The PDK used here is IHP SG13G2 with a modified .lib file: the timing, capacitance and power values were changed, while the .lef, .gds and wire RC files are unchanged. All results below are for the modified .lib, and differ from what the original PDK gives.

**config.mk**
```make
export PLATFORM = ihp-sg13g2
export DESIGN_NAME = inst_loader
export DESIGN_NICKNAME = d
export VERILOG_FILES = /design/src/rtl/loader_pkg.sv /design/src/rtl/byte_packer.sv /design/src/rtl/inst_loader.sv
export SDC_FILE = /design/constraint.sdc
export NUM_CORES = 1
export LEC_CHECK = 0
export BUFFER_PORTS_ARGS = -buffer_cell sg13g2_buf_2
export CORE_AREA = 18 18 145 148
export CTS_CLUSTER_SIZE = 6
export DETAILED_ROUTE_END_ITERATION = 16
export DIE_AREA = 0 0 163 166
export LIB_FILES = /design/modified/sg13g2_stdcell_typ_1p20V_25C.lib
export PLACE_DENSITY = 0.86
export SLEW_MARGIN = 10
export SYNTH_ARGS = -nofsm -noshare
export SYNTH_HDL_FRONTEND = slang
export SYNTH_SLANG_ARGS = --single-unit
```
**constraint.sdc**
```tcl
create_clock -name i_clk -period 5.1 [get_ports i_clk]
set_input_delay 1.02 -clock i_clk [delete_from_list [all_inputs] [get_ports i_clk]]
set_output_delay 1.02 -clock i_clk [all_outputs]
set_load 0.02 [all_outputs]
```
**src/rtl/loader_pkg.sv**
```systemverilog
// Shared types and constants for the instruction-memory loader.
package loader_pkg;

    typedef enum logic [2:0] {
        IDLE,
        LEN_LO,
        LEN_HI,
        DATA,
        DONE,
        ERR
    } state_t;

    localparam int BYTES_PER_WORD = 4;
    localparam int LEN_WIDTH      = 16;

endpackage

```
**src/rtl/byte_packer.sv**
```systemverilog
// Packs a byte stream little-endian into words and emits a one-cycle
// word_valid pulse, with the packed word, after the last byte of each word.
module byte_packer
    import loader_pkg::*;
#(
    parameter int DATA_WIDTH = 32
) (
    input  logic                  i_clk,
    input  logic                  i_clear,
    input  logic                  i_valid,
    input  logic [7:0]            i_data,
    output logic                  o_last,
    output logic                  o_word_valid,
    output logic [DATA_WIDTH-1:0] o_word
);

    logic [1:0]            r_cnt;
    logic [DATA_WIDTH-1:0] r_pack;
    logic [DATA_WIDTH-1:0] r_word;
    logic                  r_word_valid;
    logic [DATA_WIDTH-1:0] w_merged;

    // Insert the incoming byte at its lane so the completed word is ready
    // in the same cycle as its final byte.
    always_comb begin
        w_merged = r_pack;
        w_merged[{r_cnt, 3'b000} +: 8] = i_data;
    end

    assign o_last = i_valid && (r_cnt == 2'(BYTES_PER_WORD - 1));

    // Byte counter, pack register and registered word output.
    always_ff @(posedge i_clk) begin
        if (i_clear) begin
            r_cnt        <= '0;
            r_pack       <= '0;
            r_word       <= '0;
            r_word_valid <= 1'b0;
        end else begin
            r_word_valid <= o_last;
            if (i_valid) begin
                r_pack <= w_merged;
                r_cnt  <= r_cnt + 2'd1;
                if (o_last) r_word <= w_merged;
            end
        end
    end

    assign o_word_valid = r_word_valid;
    assign o_word       = r_word;

endmodule

```
**src/rtl/inst_loader.sv**
```systemverilog
// Instruction-memory writer: takes LEN (words) then LEN*4 bytes, writes
// packed words from BASE_ADDR upward and releases the CPU reset only once
// the whole program is in memory.
module inst_loader
    import loader_pkg::*;
#(
    parameter int DATA_WIDTH = 32,
    parameter int ADDR_WIDTH = 12,
    parameter int BASE_ADDR  = 0
) (
    input  logic                  i_clk,
    input  logic                  i_rst,
    input  logic                  i_start,
    input  logic                  i_in_valid,
    input  logic [7:0]            i_in_data,
    output logic                  o_in_ready,
    output logic                  o_wr_en,
    output logic [ADDR_WIDTH-1:0] o_wr_addr,
    output logic [DATA_WIDTH-1:0] o_wr_data,
    output logic                  o_cpu_rst,
    output logic                  o_busy,
    output logic                  o_done,
    output logic                  o_err
);

    // Words that fit between BASE_ADDR and the top of the write port.
    localparam logic [31:0] MAX_WORDS = 32'(2 ** (ADDR_WIDTH - 2) - BASE_ADDR / 4);

    state_t                r_state, w_next;
    logic [LEN_WIDTH-1:0]  r_len;
    logic [LEN_WIDTH-1:0]  r_word_idx;
    logic [ADDR_WIDTH-1:0] r_wr_addr;
    logic                  r_cpu_rst;

    logic [LEN_WIDTH-1:0]  w_len;
    logic                  w_start_acc;
    logic                  w_byte_vld;
    logic                  w_last;
    logic                  w_last_word;
    logic                  w_clear;
    logic                  w_word_valid;
    logic [DATA_WIDTH-1:0] w_word;

    // Full length as it stands on the cycle the high byte arrives.
    assign w_len       = {i_in_data, r_len[7:0]};
    // in_ready is always high in DATA, so in_valid alone means a transfer.
    assign w_byte_vld  = i_in_valid && (r_state == DATA);
    assign w_last_word = w_last && (r_word_idx == r_len - LEN_WIDTH'(1));
    assign w_clear     = i_rst || w_start_acc;

    byte_packer #(
        .DATA_WIDTH (DATA_WIDTH)
    ) u_packer (
        .i_clk        (i_clk),
        .i_clear      (w_clear),
        .i_valid      (w_byte_vld),
        .i_data       (i_in_data),
        .o_last       (w_last),
        .o_word_valid (w_word_valid),
        .o_word       (w_word)
    );

    // Session FSM: next state and state-decoded status outputs.
    always_comb begin
        w_next      = r_state;
        w_start_acc = 1'b0;
        o_in_ready  = 1'b0;
        o_busy      = 1'b0;
        o_done      = 1'b0;
        o_err       = 1'b0;
        case (r_state)
            IDLE: begin
                if (i_start) begin
                    w_next      = LEN_LO;
                    w_start_acc = 1'b1;
                end
            end
            LEN_LO: begin
                o_in_ready = 1'b1;
                o_busy     = 1'b1;
                if (i_in_valid) w_next = LEN_HI;
            end
            LEN_HI: begin
                o_in_ready = 1'b1;
                o_busy     = 1'b1;
                if (i_in_valid) begin
                    if (w_len == '0)
                        w_next = DONE;
                    else if ({{(32-LEN_WIDTH){1'b0}}, w_len} > MAX_WORDS)
                        w_next = ERR;
                    else
                        w_next = DATA;
                end
            end
            DATA: begin
                o_in_ready = 1'b1;
                o_busy     = 1'b1;
                if (w_last_word) w_next = DONE;
            end
            DONE: begin
                o_done = 1'b1;
                if (i_start) begin
                    w_next      = LEN_LO;
                    w_start_acc = 1'b1;
                end
            end
            ERR: begin
                o_err = 1'b1;
                if (i_start) begin
                    w_next      = LEN_LO;
                    w_start_acc = 1'b1;
                end
            end
            default: w_next = IDLE;
        endcase
    end

    // State, length latch, word index, write address and CPU reset hold.
    always_ff @(posedge i_clk) begin
        if (i_rst) begin
            r_state    <= IDLE;
            r_len      <= '0;
            r_word_idx <= '0;
            r_wr_addr  <= '0;
            r_cpu_rst  <= 1'b1;
        end else begin
            r_state   <= w_next;
            // Release only after a full cycle in DONE, so the final write
            // has landed before the CPU fetches.
            r_cpu_rst <= !((r_state == DONE) && (w_next == DONE));
            if ((r_state == LEN_LO) && i_in_valid)
                r_len[7:0] <= i_in_data;
            if ((r_state == LEN_HI) && i_in_valid) begin
                r_len[LEN_WIDTH-1:8] <= i_in_data;
                r_word_idx           <= '0;
            end
            if (w_last) begin
                r_wr_addr  <= ADDR_WIDTH'(BASE_ADDR) + {r_word_idx[ADDR_WIDTH-3:0], 2'b00};
                r_word_idx <= r_word_idx + LEN_WIDTH'(1);
            end
        end
    end

    assign o_wr_en   = w_word_valid;
    assign o_wr_addr = r_wr_addr;
    assign o_wr_data = w_word;
    assign o_cpu_rst = r_cpu_rst;

endmodule

```
**ihp-sg13g2_excerpts/config.mk**
```make
# Some lines of ihp-sg13g2/config.mk
# A value set with ?= is a default, which the design's own settings replace.
export DONT_USE_CELLS += \
sg13g2_lgcp_1 \
sg13g2_sighold \
sg13g2_slgcp_1 \
sg13g2_dfrbp_2
export IO_PLACER_V ?= Metal2
export IO_PLACER_H ?= Metal3
export CORE_MARGIN ?= 17.5
export PLACE_DENSITY ?= 0.65
export MIN_ROUTING_LAYER    ?= Metal2
export MAX_ROUTING_LAYER    ?= Metal5
```
**ihp-sg13g2_excerpts/tech.lef**
```lef
# Some lines of ihp-sg13g2/lef/sg13g2_tech.lef
LAYER Metal2
  TYPE ROUTING ;
  DIRECTION VERTICAL ;
  PITCH 0.48 ;
  WIDTH 0.20 ;
END Metal2
LAYER Metal3
  TYPE ROUTING ;
  DIRECTION HORIZONTAL ;
  PITCH 0.42 ;
  WIDTH 0.20 ;
END Metal3
LAYER Metal4
  TYPE ROUTING ;
  DIRECTION VERTICAL ;
  PITCH 0.48 ;
  WIDTH 0.20 ;
END Metal4
LAYER Metal5
  TYPE ROUTING ;
  DIRECTION HORIZONTAL ;
  PITCH 0.42 ;
  WIDTH 0.20 ;
END Metal5
# Some lines of ihp-sg13g2/lef/sg13g2_stdcell.lef
SITE CoreSite
  CLASS CORE ;
  SIZE 0.48 BY 3.78 ;
END CoreSite
```
**ihp-sg13g2_excerpts/setRC.tcl**
```tcl
# Some lines of ihp-sg13g2/setRC.tcl
# Resistance in kohm and capacitance in pF, per um of wire. Final timing uses extracted values instead.
set_layer_rc -layer Metal2 -resistance 2.53519E-03 -capacitance 1.69121E-04
set_layer_rc -layer Metal3 -resistance 1.54329E-03 -capacitance 1.82832E-04
set_layer_rc -layer Metal4 -resistance 6.31424E-04 -capacitance 1.66454E-04
set_layer_rc -layer Metal5 -resistance 6.84051E-04 -capacitance 8.57431E-05
set_wire_rc -signal -resistance 2.07259E-03 -capacitance 1.73072E-04
set_wire_rc -clock -resistance 2.48603E-03 -capacitance 1.44812E-04
```
**ihp-sg13g2_excerpts/modified/cells.lib**
```liberty
/* Modified .lib (not the original IHP SG13G2 values) */
/* An excerpt, not the whole library; the values are the modified ones that the flow read. Cells:
   for some kinds of gate, the type with the most total area after synthesis of run 1. It also
   covers part of the worst setup path after layout of run 1. Delay tables are given for some arcs
   of that path, cut to the rows and columns near its slews and loads. The other tables are samples,
   cut to their first index points. Everything else is left out. */
/* /design/modified/sg13g2_stdcell_typ_1p20V_25C.lib (modified) */
library (sg13g2_stdcell_typ_1p20V_25C) {
  delay_model : table_lookup;
  capacitive_load_unit (1,pf);
  leakage_power_unit : "1pW";
  time_unit : "1ns";
  voltage_unit : "1V";
  nom_voltage : 1.2;
  power_lut_template (POWER_7x7ds1) {
    variable_1 : input_transition_time;
    variable_2 : total_output_net_capacitance;
  }
  lu_table_template (TIMING_DELAY_7x7ds1) {
    variable_1 : input_net_transition;
    variable_2 : total_output_net_capacitance;
  }
  power_lut_template (passive_POWER_7x1ds1) {
    variable_1 : input_transition_time;
  }
  cell (sg13g2_a21oi_1) {
    area : 9.072;
    cell_leakage_power : 139.662;
    pin (Y) {
      direction : "output";
      function : "!((A1*A2)+B1)";
      timing () {
        related_pin : "A2";
        timing_sense : negative_unate;
        timing_type : combinational;
        cell_fall (TIMING_DELAY_7x7ds1) {
          index_1 ("0.0186, 0.0966, 0.174");
          index_2 ("0.001, 0.0234, 0.039");
          values ( \
            "0.038042, 0.120271, 0.17596", \
            "0.0630969, 0.152757, 0.208908", \
            "0.0795666, 0.180893, 0.239304" \
          );
        }
      }
      internal_power () {
        related_pin : "B1";
        rise_power (POWER_7x7ds1) {
          index_1 ("0.0186, 0.0966, 0.174");
          index_2 ("0.001, 0.0234");
          values ( \
            "0.00178587, 0.00214219", \
            "0.00173854, 0.00194401", \
            "0.00186117, 0.00188305" \
          );
        }
      }
    }
    pin (A1) {
      direction : "input";
      capacitance : 0.00213988;
    }
    pin (A2) {
      direction : "input";
      capacitance : 0.00216514;
    }
    pin (B1) {
      direction : "input";
      capacitance : 0.00204359;
    }
  }
  cell (sg13g2_and2_1) {
    area : 9.072;
    cell_leakage_power : 126.601;
    pin (X) {
      direction : "output";
      function : "(A*B)";
      timing () {
        related_pin : "B";
        timing_sense : positive_unate;
        timing_type : combinational;
        cell_rise (TIMING_DELAY_7x7ds1) {
          index_1 ("0.0186, 0.0966");
          index_2 ("0.001, 0.0234");
          values ( \
            "0.0651952, 0.12853", \
            "0.0936394, 0.157701" \
          );
        }
      }
    }
    pin (A) {
      direction : "input";
      capacitance : 0.00200862;
    }
    pin (B) {
      direction : "input";
      capacitance : 0.00200353;
    }
  }
  cell (sg13g2_buf_1) {
    area : 7.2576;
    cell_leakage_power : 91.5631;
    pin (X) {
      direction : "output";
      function : "A";
      timing () {
        related_pin : "A";
        timing_sense : positive_unate;
        timing_type : combinational;
        cell_fall (TIMING_DELAY_7x7ds1) {
          index_1 ("0.0966, 0.174, 0.3294, 0.6408");
          index_2 ("0.001, 0.0234, 0.039, 0.0648");
          values ( \
            "0.129077, 0.214625, 0.267398, 0.354133", \
            "0.159186, 0.246831, 0.299768, 0.386734", \
            "0.200415, 0.293829, 0.346624, 0.433686", \
            "0.254692, 0.358281, 0.411128, 0.497983" \
          );
        }
      }
    }
    pin (A) {
      direction : "input";
      capacitance : 0.00165227;
    }
  }
  cell (sg13g2_dfrbpq_1) {
    area : 48.9888;
    cell_leakage_power : 699.407;
    pin (Q) {
      direction : "output";
      function : "IQ";
      timing () {
        related_pin : "CLK";
        timing_sense : non_unate;
        timing_type : rising_edge;
        cell_rise (TIMING_DELAY_7x7ds1) {
          index_1 ("0.0186, 0.0966");
          index_2 ("0.001, 0.0234");
          values ( \
            "0.250099, 0.35449", \
            "0.310213, 0.415523" \
          );
        }
      }
    }
    pin (CLK) {
      direction : "input";
      capacitance : 0.00185569;
      internal_power () {
        rise_power (passive_POWER_7x1ds1) {
          index_1 ("0.0186, 0.0966");
          values ( \
            "0.00684902, 0.00660951" \
          );
        }
      }
    }
    pin (D) {
      direction : "input";
      capacitance : 0.000951145;
    }
    pin (RESET_B) {
      direction : "input";
      capacitance : 0.00340806;
    }
    ff (IQ,IQN) {
      clear : "RESET_B'";
      clocked_on : "CLK";
      next_state : "D";
    }
  }
  cell (sg13g2_inv_1) {
    area : 5.4432;
    cell_leakage_power : 76.2339;
    pin (Y) {
      direction : "output";
      function : "!(A)";
      timing () {
        related_pin : "A";
        timing_sense : negative_unate;
        timing_type : combinational;
        cell_rise (TIMING_DELAY_7x7ds1) {
          index_1 ("0.0186, 0.0966, 0.174");
          index_2 ("0.001, 0.0234");
          values ( \
            "0.031464, 0.129892", \
            "0.0609451, 0.19489", \
            "0.0756727, 0.246376" \
          );
        }
      }
    }
    pin (A) {
      direction : "input";
      capacitance : 0.00237998;
    }
  }
  cell (sg13g2_mux2_1) {
    area : 18.144;
    cell_leakage_power : 219.242;
    pin (X) {
      direction : "output";
      function : "(!S*A0)+(S*A1)";
      timing () {
        related_pin : "A0";
        timing_sense : positive_unate;
        timing_type : combinational;
        cell_rise (TIMING_DELAY_7x7ds1) {
          index_1 ("0.0186, 0.0966");
          index_2 ("0.001, 0.0234");
          values ( \
            "0.0917597, 0.173782", \
            "0.133007, 0.215416" \
          );
        }
      }
    }
    pin (A0) {
      direction : "input";
      capacitance : 0.00250249;
    }
    pin (A1) {
      direction : "input";
      capacitance : 0.00259615;
    }
    pin (S) {
      direction : "input";
      capacitance : 0.00454528;
    }
  }
  cell (sg13g2_nand2_1) {
    area : 7.2576;
    cell_leakage_power : 91.8075;
    pin (Y) {
      direction : "output";
      function : "!(A*B)";
      timing () {
        related_pin : "B";
        timing_sense : negative_unate;
        timing_type : combinational;
        cell_rise (TIMING_DELAY_7x7ds1) {
          index_1 ("0.0966, 0.174, 0.3294");
          index_2 ("0.001, 0.0234, 0.039");
          values ( \
            "0.0762654, 0.194871, 0.259899", \
            "0.0962693, 0.245426, 0.317481", \
            "0.122716, 0.324632, 0.414644" \
          );
        }
      }
      internal_power () {
        related_pin : "B";
        rise_power (POWER_7x7ds1) {
          index_1 ("0.0186, 0.0966");
          index_2 ("0.001, 0.0234, 0.039");
          values ( \
            "0.00120843, 0.00129983, 0.00128454", \
            "0.00111393, 0.0012155, 0.00121872" \
          );
        }
      }
    }
    pin (A) {
      direction : "input";
      capacitance : 0.00225103;
    }
    pin (B) {
      direction : "input";
      capacitance : 0.00232293;
    }
  }
  cell (sg13g2_nand4_1) {
    area : 10.8864;
    pin (Y) {
      direction : "output";
      function : "!(A*B*C*D)";
      timing () {
        related_pin : "D";
        timing_sense : negative_unate;
        timing_type : combinational;
        cell_fall (TIMING_DELAY_7x7ds1) {
          index_1 ("0.0186, 0.0966, 0.174");
          index_2 ("0.0234, 0.039");
          values ( \
            "0.380899, 0.559821", \
            "0.423378, 0.602827", \
            "0.457617, 0.637851" \
          );
        }
      }
    }
    pin (A) {
      direction : "input";
      capacitance : 0.0022394;
    }
    pin (B) {
      direction : "input";
      capacitance : 0.00234807;
    }
    pin (C) {
      direction : "input";
      capacitance : 0.00236267;
    }
    pin (D) {
      direction : "input";
      capacitance : 0.00233949;
    }
  }
  cell (sg13g2_nor2_1) {
    area : 7.2576;
    cell_leakage_power : 92.0451;
    pin (Y) {
      direction : "output";
      function : "!(A+B)";
      timing () {
        related_pin : "A";
        timing_sense : negative_unate;
        timing_type : combinational;
        cell_rise (TIMING_DELAY_7x7ds1) {
          index_1 ("0.0186, 0.0966");
          index_2 ("0.001, 0.0234, 0.039");
          values ( \
            "0.0453037, 0.18675, 0.283712", \
            "0.0708594, 0.220363, 0.317651" \
          );
        }
      }
    }
    pin (A) {
      direction : "input";
      capacitance : 0.00301027;
    }
    pin (B) {
      direction : "input";
      capacitance : 0.00288987;
    }
  }
  cell (sg13g2_o21ai_1) {
    area : 9.072;
    cell_leakage_power : 110.177;
    pin (Y) {
      direction : "output";
      function : "!((A1+A2)*B1)";
      timing () {
        related_pin : "A1";
        timing_sense : negative_unate;
        timing_type : combinational;
        cell_rise (TIMING_DELAY_7x7ds1) {
          index_1 ("0.0186, 0.0966, 0.174");
          index_2 ("0.001, 0.0234, 0.039");
          values ( \
            "0.0875624, 0.292951, 0.433589", \
            "0.124906, 0.335402, 0.47641", \
            "0.149188, 0.371732, 0.513257" \
          );
        }
      }
    }
    pin (A1) {
      direction : "input";
      capacitance : 0.00293325;
    }
    pin (A2) {
      direction : "input";
      capacitance : 0.00290632;
    }
    pin (B1) {
      direction : "input";
      capacitance : 0.00279238;
    }
  }
  cell (sg13g2_or2_1) {
    area : 9.072;
    cell_leakage_power : 94.2139;
    pin (X) {
      direction : "output";
      function : "(A+B)";
      timing () {
        related_pin : "A";
        timing_sense : positive_unate;
        timing_type : combinational;
        cell_rise (TIMING_DELAY_7x7ds1) {
          index_1 ("0.0186, 0.0966");
          index_2 ("0.001, 0.0234, 0.039");
          values ( \
            "0.0552394, 0.119894, 0.162459", \
            "0.0916598, 0.156827, 0.199444" \
          );
        }
      }
    }
    pin (A) {
      direction : "input";
      capacitance : 0.00182687;
    }
    pin (B) {
      direction : "input";
      capacitance : 0.00169987;
    }
  }
  cell (sg13g2_tiehi) {
    area : 7.2576;
    cell_leakage_power : 78.3892;
    pin (L_HI) {
      direction : "output";
      function : "1";
    }
  }
  cell (sg13g2_xnor2_1) {
    area : 14.5152;
    cell_leakage_power : 194.767;
    pin (Y) {
      direction : "output";
      function : "!(A^B)";
      timing () {
        related_pin : "A";
        timing_sense : non_unate;
        timing_type : combinational;
        cell_rise (TIMING_DELAY_7x7ds1) {
          index_1 ("0.0186, 0.0966");
          index_2 ("0.001, 0.0234");
          values ( \
            "0.0565719, 0.193872", \
            "0.0852153, 0.227326" \
          );
        }
      }
    }
    pin (A) {
      direction : "input";
      capacitance : 0.00416012;
    }
    pin (B) {
      direction : "input";
      capacitance : 0.00376535;
    }
  }
}
```
Results with the modified .lib:
======== Yosys cells after proc, flatten, opt, wreduce, memory -nomap -nowiden ========
Index checks and enable logic that the tools add are counted.
operators by class
  add/sub/neg operators ................... 4
  order comparisons ....................... 1
  equality and inequality tests ........... 8
  shift operators ......................... 2
  multiplexer cells ....................... 15
  reduce and logical (&&, ||, !) cells .... 14
operators by type and width
  kind                    count
  $bwmux 32               1
  $mux 16                 2
  $shift 8x7->32 const A  1
  $shiftx 8x7->32         1
  $mux 3                  6
  $add 16x1->16 const B   1
  $eq 16x16->1            1
  $gt 16x11->1 const B    1
  $logic_not 16->1        1
  $sub 16x1->16 const B   1
  $pmux 3 s4              1
  $eq 3x3->1 const B      3
  $neg 5->7               1
  $eq 3x2->1 const B      2
  $logic_and 1x1->1       6
  $reduce_or 3->1         2
  $mux 1                  5
  $eq 3x1->1 const B      1
  $logic_not 3->1         1
  $add 2x1->2 const B     1
  $eq 2x2->1 const B      1
  $reduce_and 2->1        1
  $reduce_bool 2->1       1
  $logic_not 1->1         1
  $logic_or 1x1->1        1
storage, ports and cells
  register bits ........................... 113
  input port bits ......................... 12
  output and inout bits ................... 50

======== Longest topological paths before layout ========
Gate-level depths: netlist of run 1.
  depth in word-level cells ............... 9
  gate-level depth with buffers ........... 10
  gate-level depth less buffers ........... 6

======== Hierarchy ========
Synthesis of run 1 repeated with hierarchy kept, for this count alone.
second synthesis, totals
  cells, all modules ...................... 583
  area total of the unflattened synthesis .. 9768.4 um^2
by module, submodules not included
  module       times used  cells an instance  area each (um^2)  sequential area each (um^2)
  inst_loader  1           330                4987.5            2253.5
  byte_packer  1           253                4780.9            2890.3

======== Worst setup path before layout of run 1 ========
Ideal clock, no wire load.
  path kind ............................... input to register
  start ................................... input port i_in_data[3]
  end ..................................... register r_state[1]
  setup time .............................. 0.212 ns
  arrival time ............................ 2.062 ns
  path slack .............................. 2.826 ns
  stages .................................. 7
  buffers on the path ..................... 1
  cell sequence ........................... buf_1 -> nor4_1 -> nand3_1 -> mux2_1 -> o21ai_1 -> inv_1 -> a221oi_1
on the way
  longest elaborated chain between the ends .. 5
  elaborated cells on any way between the ends .. 6
  classes of those cells .................. order compare (1); mux (4); reduce/logical (1)
RTL lines
  item                  line                RTL
  start, declared       inst_loader.sv:15   input logic [7:0] i_in_data,
  $gt 16x11->1          inst_loader.sv:89   else if ({{(32-LEN_WIDTH){1'b0}}, w_len} > MAX_WORDS)
  $mux 3                inst_loader.sv:89
  $mux 3 (*)            inst_loader.sv:87   if (w_len == '0)
  $mux 3 (*)            inst_loader.sv:86   if (i_in_valid) begin
  $pmux 3 s4 (*)        inst_loader.sv:71   case (r_state)
  end signal, assigned  inst_loader.sv:127  r_state <= w_next;
  end, declared         inst_loader.sv:29   state_t r_state, w_next;
Mark *: on every way between the ends. The rest lies on a longest branch, timed or not.
A chain may end at the register's enable or synchronous reset.

======== Worst setup path in the final report of run 1 ========
  start ................................... input port i_in_valid
  end ..................................... register u_packer.r_word[18] (netlist: u_packer.o_word[18])
on the way
  longest elaborated chain between the ends .. 3
RTL lines
  item                            line               RTL
  start, declared                 inst_loader.sv:14  input logic i_in_valid,
  $logic_and 1x1->1 (*)           inst_loader.sv:47  assign w_byte_vld = i_in_valid && (r_state == DATA);
  $logic_and 1x1->1               byte_packer.sv:30  assign o_last = i_valid && (r_cnt == 2'(BYTES_PER_WORD - 1));
  $reduce_and 2->1 (no line) (*)  -
  end signal, assigned            byte_packer.sv:44  if (o_last) r_word <= w_merged;
  end, declared                   byte_packer.sv:19  logic [DATA_WIDTH-1:0] r_word;
Marks and branches as above.

======== Use of the excerpt's cells after synthesis of run 1 ========
cells by type
  cell type         count  area of all instances (um^2)
  dfrbpq_1          105    5143.8
  nand2_1           182    1320.9
  a21oi_1           106    961.6
  buf_1             54     391.9
  nor2_1            27     196.0
  o21ai_1           19     172.4
  xnor2_1           9      130.6
  nand4_1           10     108.9
  inv_1             19     103.4
  mux2_1            4      72.6
  and2_1            7      63.5
  or2_1             4      36.3
  tiehi             1      7.3
  other types (23)  102    1271.7
  all cells         649    9980.8

======== Worst setup path after layout of run 1, arc by arc ========
Loads are pin plus wire capacitance. Wire resistance can move a delay away from a plain table lookup.
start of the path
  path kind ............................... input to register
  arrival at the input port ............... 1.0200 ns
arcs
  cell type  arc      edges         wire delay to the input (ns)  input transition (ns)  load capacitance (pF)  cell delay (ns)  output arrival (ns)
  buf_2      A -> X   rise -> rise  0.0000                        0.0001                 0.0135                 0.1000           1.1200
  and2_1     B -> X   rise -> rise  0.0001                        0.0562                 0.0206                 0.1347           1.2548
  nand4_1    D -> Y   rise -> fall  0.0001                        0.0873                 0.0254                 0.4406           1.6956
  buf_1      A -> X   fall -> fall  0.0002                        0.4433                 0.0269                 0.3290           2.0248
  buf_1      A -> X   fall -> fall  0.0005                        0.1421                 0.0236                 0.2338           2.2590
  buf_1      A -> X   fall -> fall  0.0006                        0.1212                 0.0178                 0.2030           2.4626
  buf_1      A -> X   fall -> fall  0.0002                        0.0978                 0.0290                 0.2337           2.6965
  nand2_1    B -> Y   fall -> rise  0.0004                        0.1447                 0.0077                 0.1299           2.8269
  a21oi_1    A2 -> Y  rise -> fall  0.0001                        0.0951                 0.0045                 0.0766           2.9036
end of the path
  arrival time ............................ 2.9037 ns
  required time ........................... 5.3864 ns
  path slack .............................. 2.4827 ns

Results with the modified .lib:
==> results.md, run 1 <==
* First-pass iteration count of the detailed router at 5
* Fin crit period at roughly 2.6 ns
* Hold Path End: u_packer.o_word[3]$_SDFFE_PP0P_
* Worst slew margin at 0.815
* # setup viols final at 0
* Status: finished with violations
* Clk buf depth at 2
* Worst-path fanout max at 8
* #FFs+latches synth at 105
* Clock sinks at roughly 110
* Clock skew at between 0.007 and 0.008 ns
* RSZ-0062 raised after global routing: false
* Cells after Synth at 649
* Initial Util at 0.613
* Tcrit/Tclk final at 0.513
* Failing checks: fanout limit
* Pre-CTS setup slack at 2.01 ns
* Smallest setup slack after layout at ~2.5 ns
* Final Max Slew Viols at 0
* DRC viols at 0
* Main combinational cell family by area after synthesis: simple AND/OR/NAND/NOR gates
* Syn. warnings at 1
* DP Wirelength at 13700 µm
* Cts hold-fix bufs at 0
* CP endpoint kind: flop
* Nets at 814
* Root Driver: buf_4
* Largest net degree at the start of global routing at 17
* CP most frequent cell: buf_1
* Top_reg_cell synth: dfrbpq_1
* Compound-Gate Fraction of Synth Area at 0.128
* DR vias/cell at roughly 5.8
* Reg clk slew, reported paths at approximately 0.05 ns
* Commonest non-fill, non-tap cells in the layout: nand2_1 (182), a21oi_1 (106), dfrbpq_1 (105), tiehi (105), buf_2 (66)
* Multiplexer share of the synthesized area at 0.0111
* DIE WIDTH at ~160 µm
* Core ar. at 0.0163 mm²
* CP cell instances: buf_2 > and2_1 > nand4_1 > buf_1 > buf_1 > buf_1 > buf_1 > nand2_1 > a21oi_1
* PostCTS Resize Cnt at 0
* Final setup TNS at 0 ns
* Simple-gate share of the synthesized area at 0.239
* Post-Route WL at roughly 18000 µm
* Area growth syn-to-layout at 13.7%
* Mapped Area at 0.00998 mm²
* Number of global-route vias before repair at 4558
* Die area at between 0.02 and 0.03 mm²
* CP Class: input pin to flop
* Postcts setup bufs at 0
* Commonest non-fill, non-tap cell in the layout: nand2_1
* Antenna-violating nets left at 0
* CP max-delay cell: nand4_1
* Worst r2r src: r_state[0]$_SDFF_PP0_
* Max-fanout violation count at 1
* IR drop worst, VDD at 0.00324 V
* P_leak at roughly 0.47 µW
* # rows at 34
* IO Pins at 62
* Required time worst endpoint at around 5.4 ns
* XOR/XNOR Fraction of Synth Area at 0.0247
* Worst r2r dst: u_packer.o_word[18]$_SDFFE_PP0P_
* Worst Hold Launch: u_packer.r_pack[3]$_SDFFE_PP0P_
* Worst-skew pair later-pin latency at about 0.48 ns
* Reg2reg setup slack at roughly 2.6 ns
* Fmax at 382 MHz
* Register area share after synthesis at 0.515
* Initial drt markers at approximately 330
* Power per cell area at between 100 and 150 mW/mm²
* Max_cap viols at 0
* CTS tree: built
* Num CTS Buffers at 17
* Worst slew pin tran at between 0.4 and 0.5 ns
* Final Hold Fails at 0
* GRT overflow at 0
* Vias at around 4600
* Antenna violations before repair at 0
* Die height at 166 µm
* DR WL/cell at between 20 and 25 µm
* Global-route wire length before repair at 28500 µm
* FF-to-FF path depth at 8
* Hold WC Path Type: flop to flop
* Critical path arrival at ~2.9 ns
* Share of layout cells above drive strength 1 at 0.110
* ANT cells at 0
* PortBufs at 59
* Syn avg cell area at 15.4 µm²
* CP max stage delay at roughly 0.44 ns
* TAP cells at 0
* Gr usage total at 0.0891
* GP Congestion at 0.465
* Crit start category: input pin
* H-tree depth at 4
* Post-synth cell types at 36
* Hold path depth at 2
==> critical path: cells and delay by family <==
family | cells | cell delay [ns]
AOI/OAI and AO/OA | 1 | 0.08
buffers and inverters | 5 | 1.09
and+or+nand+nor | 3 | 0.70
==> state kept, by name, indices dropped and copies added, names as in the netlist <==
signal	cells
r_state	3
u_packer.r_pack	24
u_packer.o_word	32
r_word_idx	16
o_wr_addr	10
o_cpu_rst	1
u_packer.o_word_valid	1
u_packer.r_cnt	2
r_len	16
==> how the worst max path moves through the flow <==
stage,cells after the start,slack (ns),to,startpoint
2_1_floorplan,7,2.83,r_state[1]$_SDFF_PP0_,i_in_data[3]
3_3_place_gp,9,2.15,u_packer.o_word[22]$_SDFFE_PP0P_,i_in_valid
3_5_place_dp,9,2.01,u_packer.o_word[22]$_SDFFE_PP0P_,i_in_valid
4_1_cts,9,2.49,u_packer.o_word[18]$_SDFFE_PP0P_,i_in_valid
5_1_grt,9,2.21,u_packer.o_word[18]$_SDFFE_PP0P_,i_in_valid
6_report,9,2.48,u_packer.o_word[18]$_SDFFE_PP0P_,i_in_valid
==> synth_stat cells, drive strengths merged (4+ instances only) <==
cell,instances,area (µm²)
nand2,182,1320
a21oi,106,962
dfrbpq,105,5140
buf,73,697
nor2,28,207
inv,19,103
o21ai,19,172
nand3,12,109
nor3,11,99.8
nand4,10,109
nor2b,9,85.3
xnor2,9,131
nand3b,8,102
xor2,8,116
and2,7,63.5
nor4,7,98.0
a22oi,6,65.1
and3,5,63.5
or2,5,47.2
mux2,4,72.6
nand2b,4,36.3
==> stage by stage <==
step,util,instances,total power [µW],hold WS [ns],cell area (µm²)
2_1_floorplan,-,754,760,0.391,10700
3_3_place_gp,0.669,783,774,0.413,10900
3_5_place_dp,0.669,783,776,0.418,10900
4_1_cts,0.697,807,1140,0.441,11300
5_1_grt,0.697,807,1190,0.466,11300
6_report,0.697,807,1140,0.438,11300
==> cell type report <==
class,instances,area (µm²)
clock buffer,24,455
fill,749,4940
inverter,19,103
multi-input combinational,450,4020
sequential,105,5140
tie,107,777
timing repair buffer,102,847
==> layer usage <==
metal	routed length, µm	vias up	GRT usage
Metal4	961	5	0.00539
Metal5	31	-	0
Metal3	6910	152	0.124
Metal1	-	2403	-
Metal2	9610	2087	0.239
==> logic make-up after synthesis <==
family	after synthesis
xor gates and xnor gates	17
AOI/OAI and AO/OA	137
DFF	105
muxes	5
other	2
and+or+nand+nor	291
buffers and inverters	92
==> power breakdown <==
part	internal [µW]	switching (µW)
clock network	211	158
registers	690	5.19
logic	22.1	49.4
total	924	213
Note: power is estimated with default switching activity, not from simulation.
==> run 2, diff against run 1 <==
CORE_AREA = 18 18 157 160   (was 18 18 145 148)
DIE_AREA = 0 0 175 178   (was 0 0 163 166)
PLACE_DENSITY = 0.76   (was 0.86)
clock period = 2.3 ns   (was 5.1 ns; I/O delays follow)
Results with the modified .lib:
==> run 2 against run 1 <==
The flow still finishes with violations (fanout limit); worst setup slack got worse by 2.2 ns; register-to-register slack got worse by 2.3 ns; sequential share of layout area fell by 1.5 points; global-route usage fell by 0.99 points; die area grew 15%.
==> results.md, run 2 (same netlist as run 1, synthesis figures left out) <==
* Die height at 178 µm (+7.2%)
* Required time worst endpoint at 2.49 ns (-2.90 ns)
* DRC viols at 0 (unchanged)
* DIE WIDTH at 175 µm (+7.4%)
* Status: finished with violations
* TAP cells at 0 (unchanged)
* DR vias/cell at 5.65 (-1.9%)
* Failing checks: fanout limit
* PostCTS Resize Cnt at 0 (unchanged)
* Clk buf depth at 2 (unchanged)
* First-pass iteration count of the detailed router at 5 (unchanged)
* Cts hold-fix bufs at 0 (unchanged)
* P_leak at 0.693 µW (+48%)
* CP cell instances: nor4_2 > nand3_1 > xnor2_1 > nand4_1 > nor4_1 > a221oi_1
* Largest net degree at the start of global routing at 17 (unchanged)
* ANT cells at 0 (unchanged)
* Post-layout util at 0.605 (-0.0918)
* Global-route wire length before repair at 28300 µm (-0.81%)
* Root Driver: buf_8
* CP max-delay cell: dfrbpq_1
* PortBufs at 59 (unchanged)
* Critical path arrival at 2.18 ns (-0.72 ns)
* Power per cell area at 254 mW/mm² (+150%)
* Crit start category: flop
* GP Congestion at 0.468 (+0.65%)
* RSZ-0062 raised after global routing: false
* CP Buf/Inv Count at 0 (-5)
* Worst-skew pair later-pin latency at 0.41 ns (-0.07 ns)
* IR drop worst, VDD at 0.00545 V (+68%)
* IO Pins at 62 (unchanged)
* # rows at 37 (+8.8%)
* Postcts setup bufs at 0 (unchanged)
* CP endpoint kind: flop
* Fin area at 0.0117 mm² (+3.4%)
* Worst slew margin at 0.815 (about the same)
* Post-Route WL at 17700 µm (+1.3%)
* Tcrit/Tclk final at 0.865
* Antenna violations before repair at 0 (unchanged)
* DR WL/cell at 21.9 µm (+0.80%)
* Final setup TNS at 0 ns (unchanged)
* Fmax at about 500 MHz
* CP Class: flop to flop
* Reg2reg setup slack at 0.31 ns (-2.29 ns)
* Number of global-route vias before repair at 4512 (-1.0%)
* Gr usage total at 0.0792 (-0.00987)
* # setup viols final at 0 (unchanged)
* Hold WC Path Type: input pin to flop
* Max-fanout violation count at 1 (unchanged)
* Commonest non-fill, non-tap cell in the layout: nand2_1
* Fin crit period at 1.99 ns
* H-tree depth at 4 (unchanged)
* Worst-path fanout max at 8 (unchanged)
* Commonest non-fill, non-tap cells in the layout: nand2_1 (182), a21oi_1 (106), dfrbpq_1 (105), tiehi (105), buf_2 (68)
* Core ar. at 0.0194 mm² (+19%)
* CTS tree: built
* Placed cell areas at 0.0109 mm² (+0.30%)
* CP delay by family, top: simple AND/OR/NAND/NOR gates
* CP max stage delay at 0.36 ns (-0.08 ns)
* Final Max Slew Viols at 0 (unchanged)
* Final Hold Fails at 0 (unchanged)
* Initial Util at 0.514 (-0.0984)
* Largest register FFs at 32 (unchanged)
* Max_cap viols at 0 (unchanged)
* GRT overflow at 0 (unchanged)
* Antenna-violating nets left at 0 (unchanged)
* Worst slew pin tran at 0.463 ns (-0.00114 ns)
* DP Wirelength at 13700 µm (about the same)
* Clock skew at 0.00300 ns (-0.00444 ns)
* Initial drt markers at 232 (-30%)
* Die area at 0.0312 mm² (+15%)
* Num CTS Buffers at 17 (unchanged)
* Share of layout cells above drive strength 1 at 0.112 (+0.00192)
* Clock sinks at 105 (unchanged)
* Nets at 818 (+0.49%)
* Vias at 4583 (-1.4%)
* Area growth syn-to-layout at 17.6%
* Reg clk slew, reported paths at 0.04 ns (about the same)
## run 2: cell types whose count changed in the layout (fill, tap and decap cells not counted)
cell,change
buf_2,+2
buf_1,+2
buf_16,+16
buf_8,-15
buf_4,-1
## run 2: path summary, 6_finish.rpt
check                              startpoint                          endpoint  depth (start not counted)
max                     r_len[0]$_SDFFE_PP0P_             r_state[0]$_SDFF_PP0_                          6
max reg2reg             r_len[0]$_SDFFE_PP0P_             r_state[0]$_SDFF_PP0_                          6
min reg2reg  u_packer.r_pack[17]$_SDFFE_PP0P_  u_packer.o_word[17]$_SDFFE_PP0P_                          2
min                                     i_rst             r_state[1]$_SDFF_PP0_                          2
## run 2: power by group
| part | switching (µW) | internal (µW) | total [µW] |
|---|---|---|---|
| registers | 11.3 | 1540 | 1550 |
| logic | 110 | 49.4 | 160 |
| clock network | 398 | 883 | 1280 |
| total | 520 | 2470 | 2990 |
## run 2: final cells by class
| class | instances | area (µm²) |
|---|---|---|
| fillers | 1020 | 7660 |
| clock buffers | 24 | 813 |
| repair buffers | 106 | 880 |
| tie cells | 107 | 777 |
| inverters | 19 | 103 |
| flip-flops and latches | 105 | 5140 |
| multi-input cells | 450 | 4020 |
## run 2: metal layers
metal	wire (µm)	GRT usage	up-vias
Metal1	-	-	2421
Metal4	1020	0.00237	0
Metal2	9720	0.219	2037
Metal3	7000	0.110	125
Metal5	0	0	-
## run 2: per-stage QoR
step / total power, µW / hold WS (ns) / worst slack (ns) / cells
global placement: 1720 / 0.407 / 0.365 / 787
CTS: 3010 / 0.244 / 0.320 / 811
global route: 3110 / 0.243 / 0.0887 / 811
floorplan: 1690 / 0.391 / 0.586 / 754
finish: 2990 / 0.276 / 0.311 / 811
detailed placement: 1720 / 0.412 / 0.259 / 787
## run 2: worst reg2reg max path, stage by stage (launching register included)
cell and delay (ns):
dfrbpq_1 0.36, nor4_2 0.36, nand3_1 0.24, xnor2_1 0.13, nand4_1 0.20, nor4_1 0.36, a221oi_1 0.14
==> run 3, diff against run 2 <==
CORE_AREA = 18 18 145 148   (was 18 18 157 160)
DIE_AREA = 0 0 163 166   (was 0 0 175 178)
PLACE_DENSITY = 0.86   (was 0.76)
clock period = 2.5 ns   (was 2.3 ns; I/O delays follow)
Results with the modified .lib:
==> run 3 against run 2 <==
The flow still finishes with violations (fanout limit); critical endpoint unchanged; count of clock-buffer cells in the layout is the same; largest cell class unchanged; register-to-register slack better by 0.13 ns; combinational power shrank 8%; total power decreased by 22%; global-route usage grew 1.2 points; sequential power is 8% lower; non-clock buffer count rose by 4; fmax decreased by 3.5%; routed wire length shrank 1.1%; clock skew grew 0.0029 ns; first-iteration DRC count is 28% higher; die area down 13%.
==> results.md, run 3 (same netlist as run 1, synthesis figures left out) <==
* CP endpoint kind: flop
* Internal power at 1890 µW (-24%)
* Number of global-route vias before repair at 4524 (+0.27%)
* TAP cells at 0 (unchanged)
* Commonest non-fill, non-tap cell in the layout: nand2_1
* Hold WC Path Type: input pin to flop
* Max-fanout violation count at 1 (unchanged)
* Postcts setup bufs at 0 (unchanged)
* Worst-skew pair later-pin latency at 0.48 ns (+0.07 ns)
* Final Max Slew Viols at 0 (unchanged)
* Power per cell area at 204 mW/mm² (-20%)
* Share of layout cells above drive strength 1 at 0.109 (-0.00300)
* PostCTS Resize Cnt at 0 (unchanged)
* Failing checks: fanout limit
* IO Pins at 62 (unchanged)
* Commonest non-fill, non-tap cells in the layout: nand2_1 (182), a21oi_1 (106), dfrbpq_1 (105), tiehi (105), buf_2 (66)
* CP Buf/Inv Count at 1 (+1)
* CP cell instances: nor4_2 > buf_1 > nand4_1 > mux4_1 > a22oi_1 > nor2_2 > a221oi_1
* CP Class: flop to flop
* Die area at 0.0271 mm² (-13%)
* Initial drt markers at 297 (+28%)
* Switching Share at 0.188 (+0.0145)
* Tcrit/Tclk final at 0.825 (-0.0402)
* Cts hold-fix bufs at 0 (unchanged)
* Clock share of power at 0.327 (-0.102)
* Initial Util at 0.613 (+0.0984)
* Part of the power in registers at 0.610 (+0.092)
* CP max stage delay at 0.36 ns (about the same)
* Gr usage total at 0.0910 (+0.0118)
* Fin crit period at 2.06 ns (+0.0724 ns)
* Pwr Total at 2320 µW (-22%)
* Largest register FFs at 32 (unchanged)
* Max_cap viols at 0 (unchanged)
* Core ar. at 0.0163 mm² (-16%)
* DR WL/cell at 21.5 µm (-1.6%)
* Metal2 WL at 9730 µm (about the same)
* GP Congestion at 0.452 (-3.3%)
* # setup viols final at 0 (unchanged)
* Crit start category: flop
* CP delay by family, top: simple AND/OR/NAND/NOR gates
* P_leak at 0.458 µW (-34%)
* # rows at 34 (-8.1%)
* RSZ-0062 raised after global routing: false
* Critical path arrival at 2.33 ns (+0.15 ns)
* Nets at 822 (+0.49%)
* Final Hold Fails at 0 (unchanged)
* Fmax at 485 MHz (-3.5%)
* Combinational share of power at 0.063 (+0.010)
* CP max-delay cell: dfrbpq_1
* Worst-path fanout max at 8 (unchanged)
* Post-Route WL at 17500 µm (-1.1%)
* Metal4 routed WL at 879 µm (-13%)
* Worst slew margin at 0.817 (+0.00153)
* WL Metal3 at 6910 µm (-1.3%)
* Largest net degree at the start of global routing at 17 (unchanged)
* DRC viols at 0 (unchanged)
* Num CTS Buffers at 17 (unchanged)
* Vias at 4674 (+2.0%)
* Reg clk slew, reported paths at 0.06 ns (+0.02 ns)
* Clk buf depth at 2 (unchanged)
* CTS tree: built
* DP Wirelength at 13700 µm (about the same)
* Global-route wire length before repair at 29000 µm (+2.6%)
* DR vias/cell at 5.73 (+1.5%)
* GRT overflow at 0 (unchanged)
* Antenna-violating nets left at 0 (unchanged)
* Required time worst endpoint at 2.76 ns (+0.27 ns)
* DIE WIDTH at 163 µm (-6.9%)
* ANT cells at 0 (unchanged)
* Die height at 166 µm (-6.7%)
* Area growth syn-to-layout at 14.3%
* Worst slew pin tran at 0.460 ns (-0.00383 ns)
* IR drop worst, VDD at 0.00361 V (-34%)
* Antenna violations before repair at 0 (unchanged)
* Status: finished with violations
* Root Driver: buf_4
* NetSw at 438 µW (-16%)
* H-tree depth at 4 (unchanged)
* Clock skew at 0.00587 ns (+0.00287 ns)
* Final setup TNS at 0 ns (unchanged)
* First-pass iteration count of the detailed router at 4 (-1)
* Clock sinks at 105 (unchanged)
* PortBufs at 59 (unchanged)
## run 3: cell count changes in the layout (fill, tap and decap cells not counted), sizes merged
cell / delta
buf: +4
## run 3: power groups by stage
stage,Clock [µW],Sequential [µW],Combinational (µW)
global route,841,1420,167
detailed placement,0,1440,141
CTS,771,1420,142
finish,759,1420,147
global placement,0,1440,135
floorplan,0,1440,116
## run 3: area by class of cell
class / instances / area (µm²)
tie: 107 / 777
timing repair buffer: 110 / 905
multi-input combinational: 450 / 4020
inverter: 19 / 103
sequential: 105 / 5140
fill: 766 / 4880
clock buffer: 24 / 455
## run 3: worst paths after layout
path	slack, ns	cells past startpoint	from	endpoint
worst max-delay path	0.44	7	r_len[0]$_SDFFE_PP0P_	r_state[0]$_SDFF_PP0_
worst min-delay path	0.27	2	i_rst	r_state[1]$_SDFF_PP0_
worst max register to register	0.44	7	r_len[0]$_SDFFE_PP0P_	r_state[0]$_SDFF_PP0_
worst min register to register	0.44	2	u_packer.r_pack[7]$_SDFFE_PP0P_	u_packer.o_word[7]$_SDFFE_PP0P_
## run 3: routing by layer
| metal | part of all wire | GRT usage | vias to the layer above |
|---|---|---|---|
| Metal4 | 0.050 | 0.00147 | 2 |
| Metal2 | 0.55 | 0.250 | 2060 |
| Metal5 | 0.0017 | 0 | - |
| Metal1 | - | - | 2435 |
| Metal3 | 0.39 | 0.125 | 177 |
## run 3: stage by stage
step | util | instances | cell area (µm²) | setup slack [ns] | hold slack (ns)
floorplan | - | 754 | 10700 | 0.746 | 0.391
global placement | 0.672 | 791 | 11000 | 0.488 | 0.410
detailed placement | 0.672 | 791 | 11000 | 0.399 | 0.408
CTS | 0.700 | 815 | 11400 | 0.474 | 0.240
global route | 0.700 | 815 | 11400 | 0.262 | 0.235
finish | 0.700 | 815 | 11400 | 0.439 | 0.265
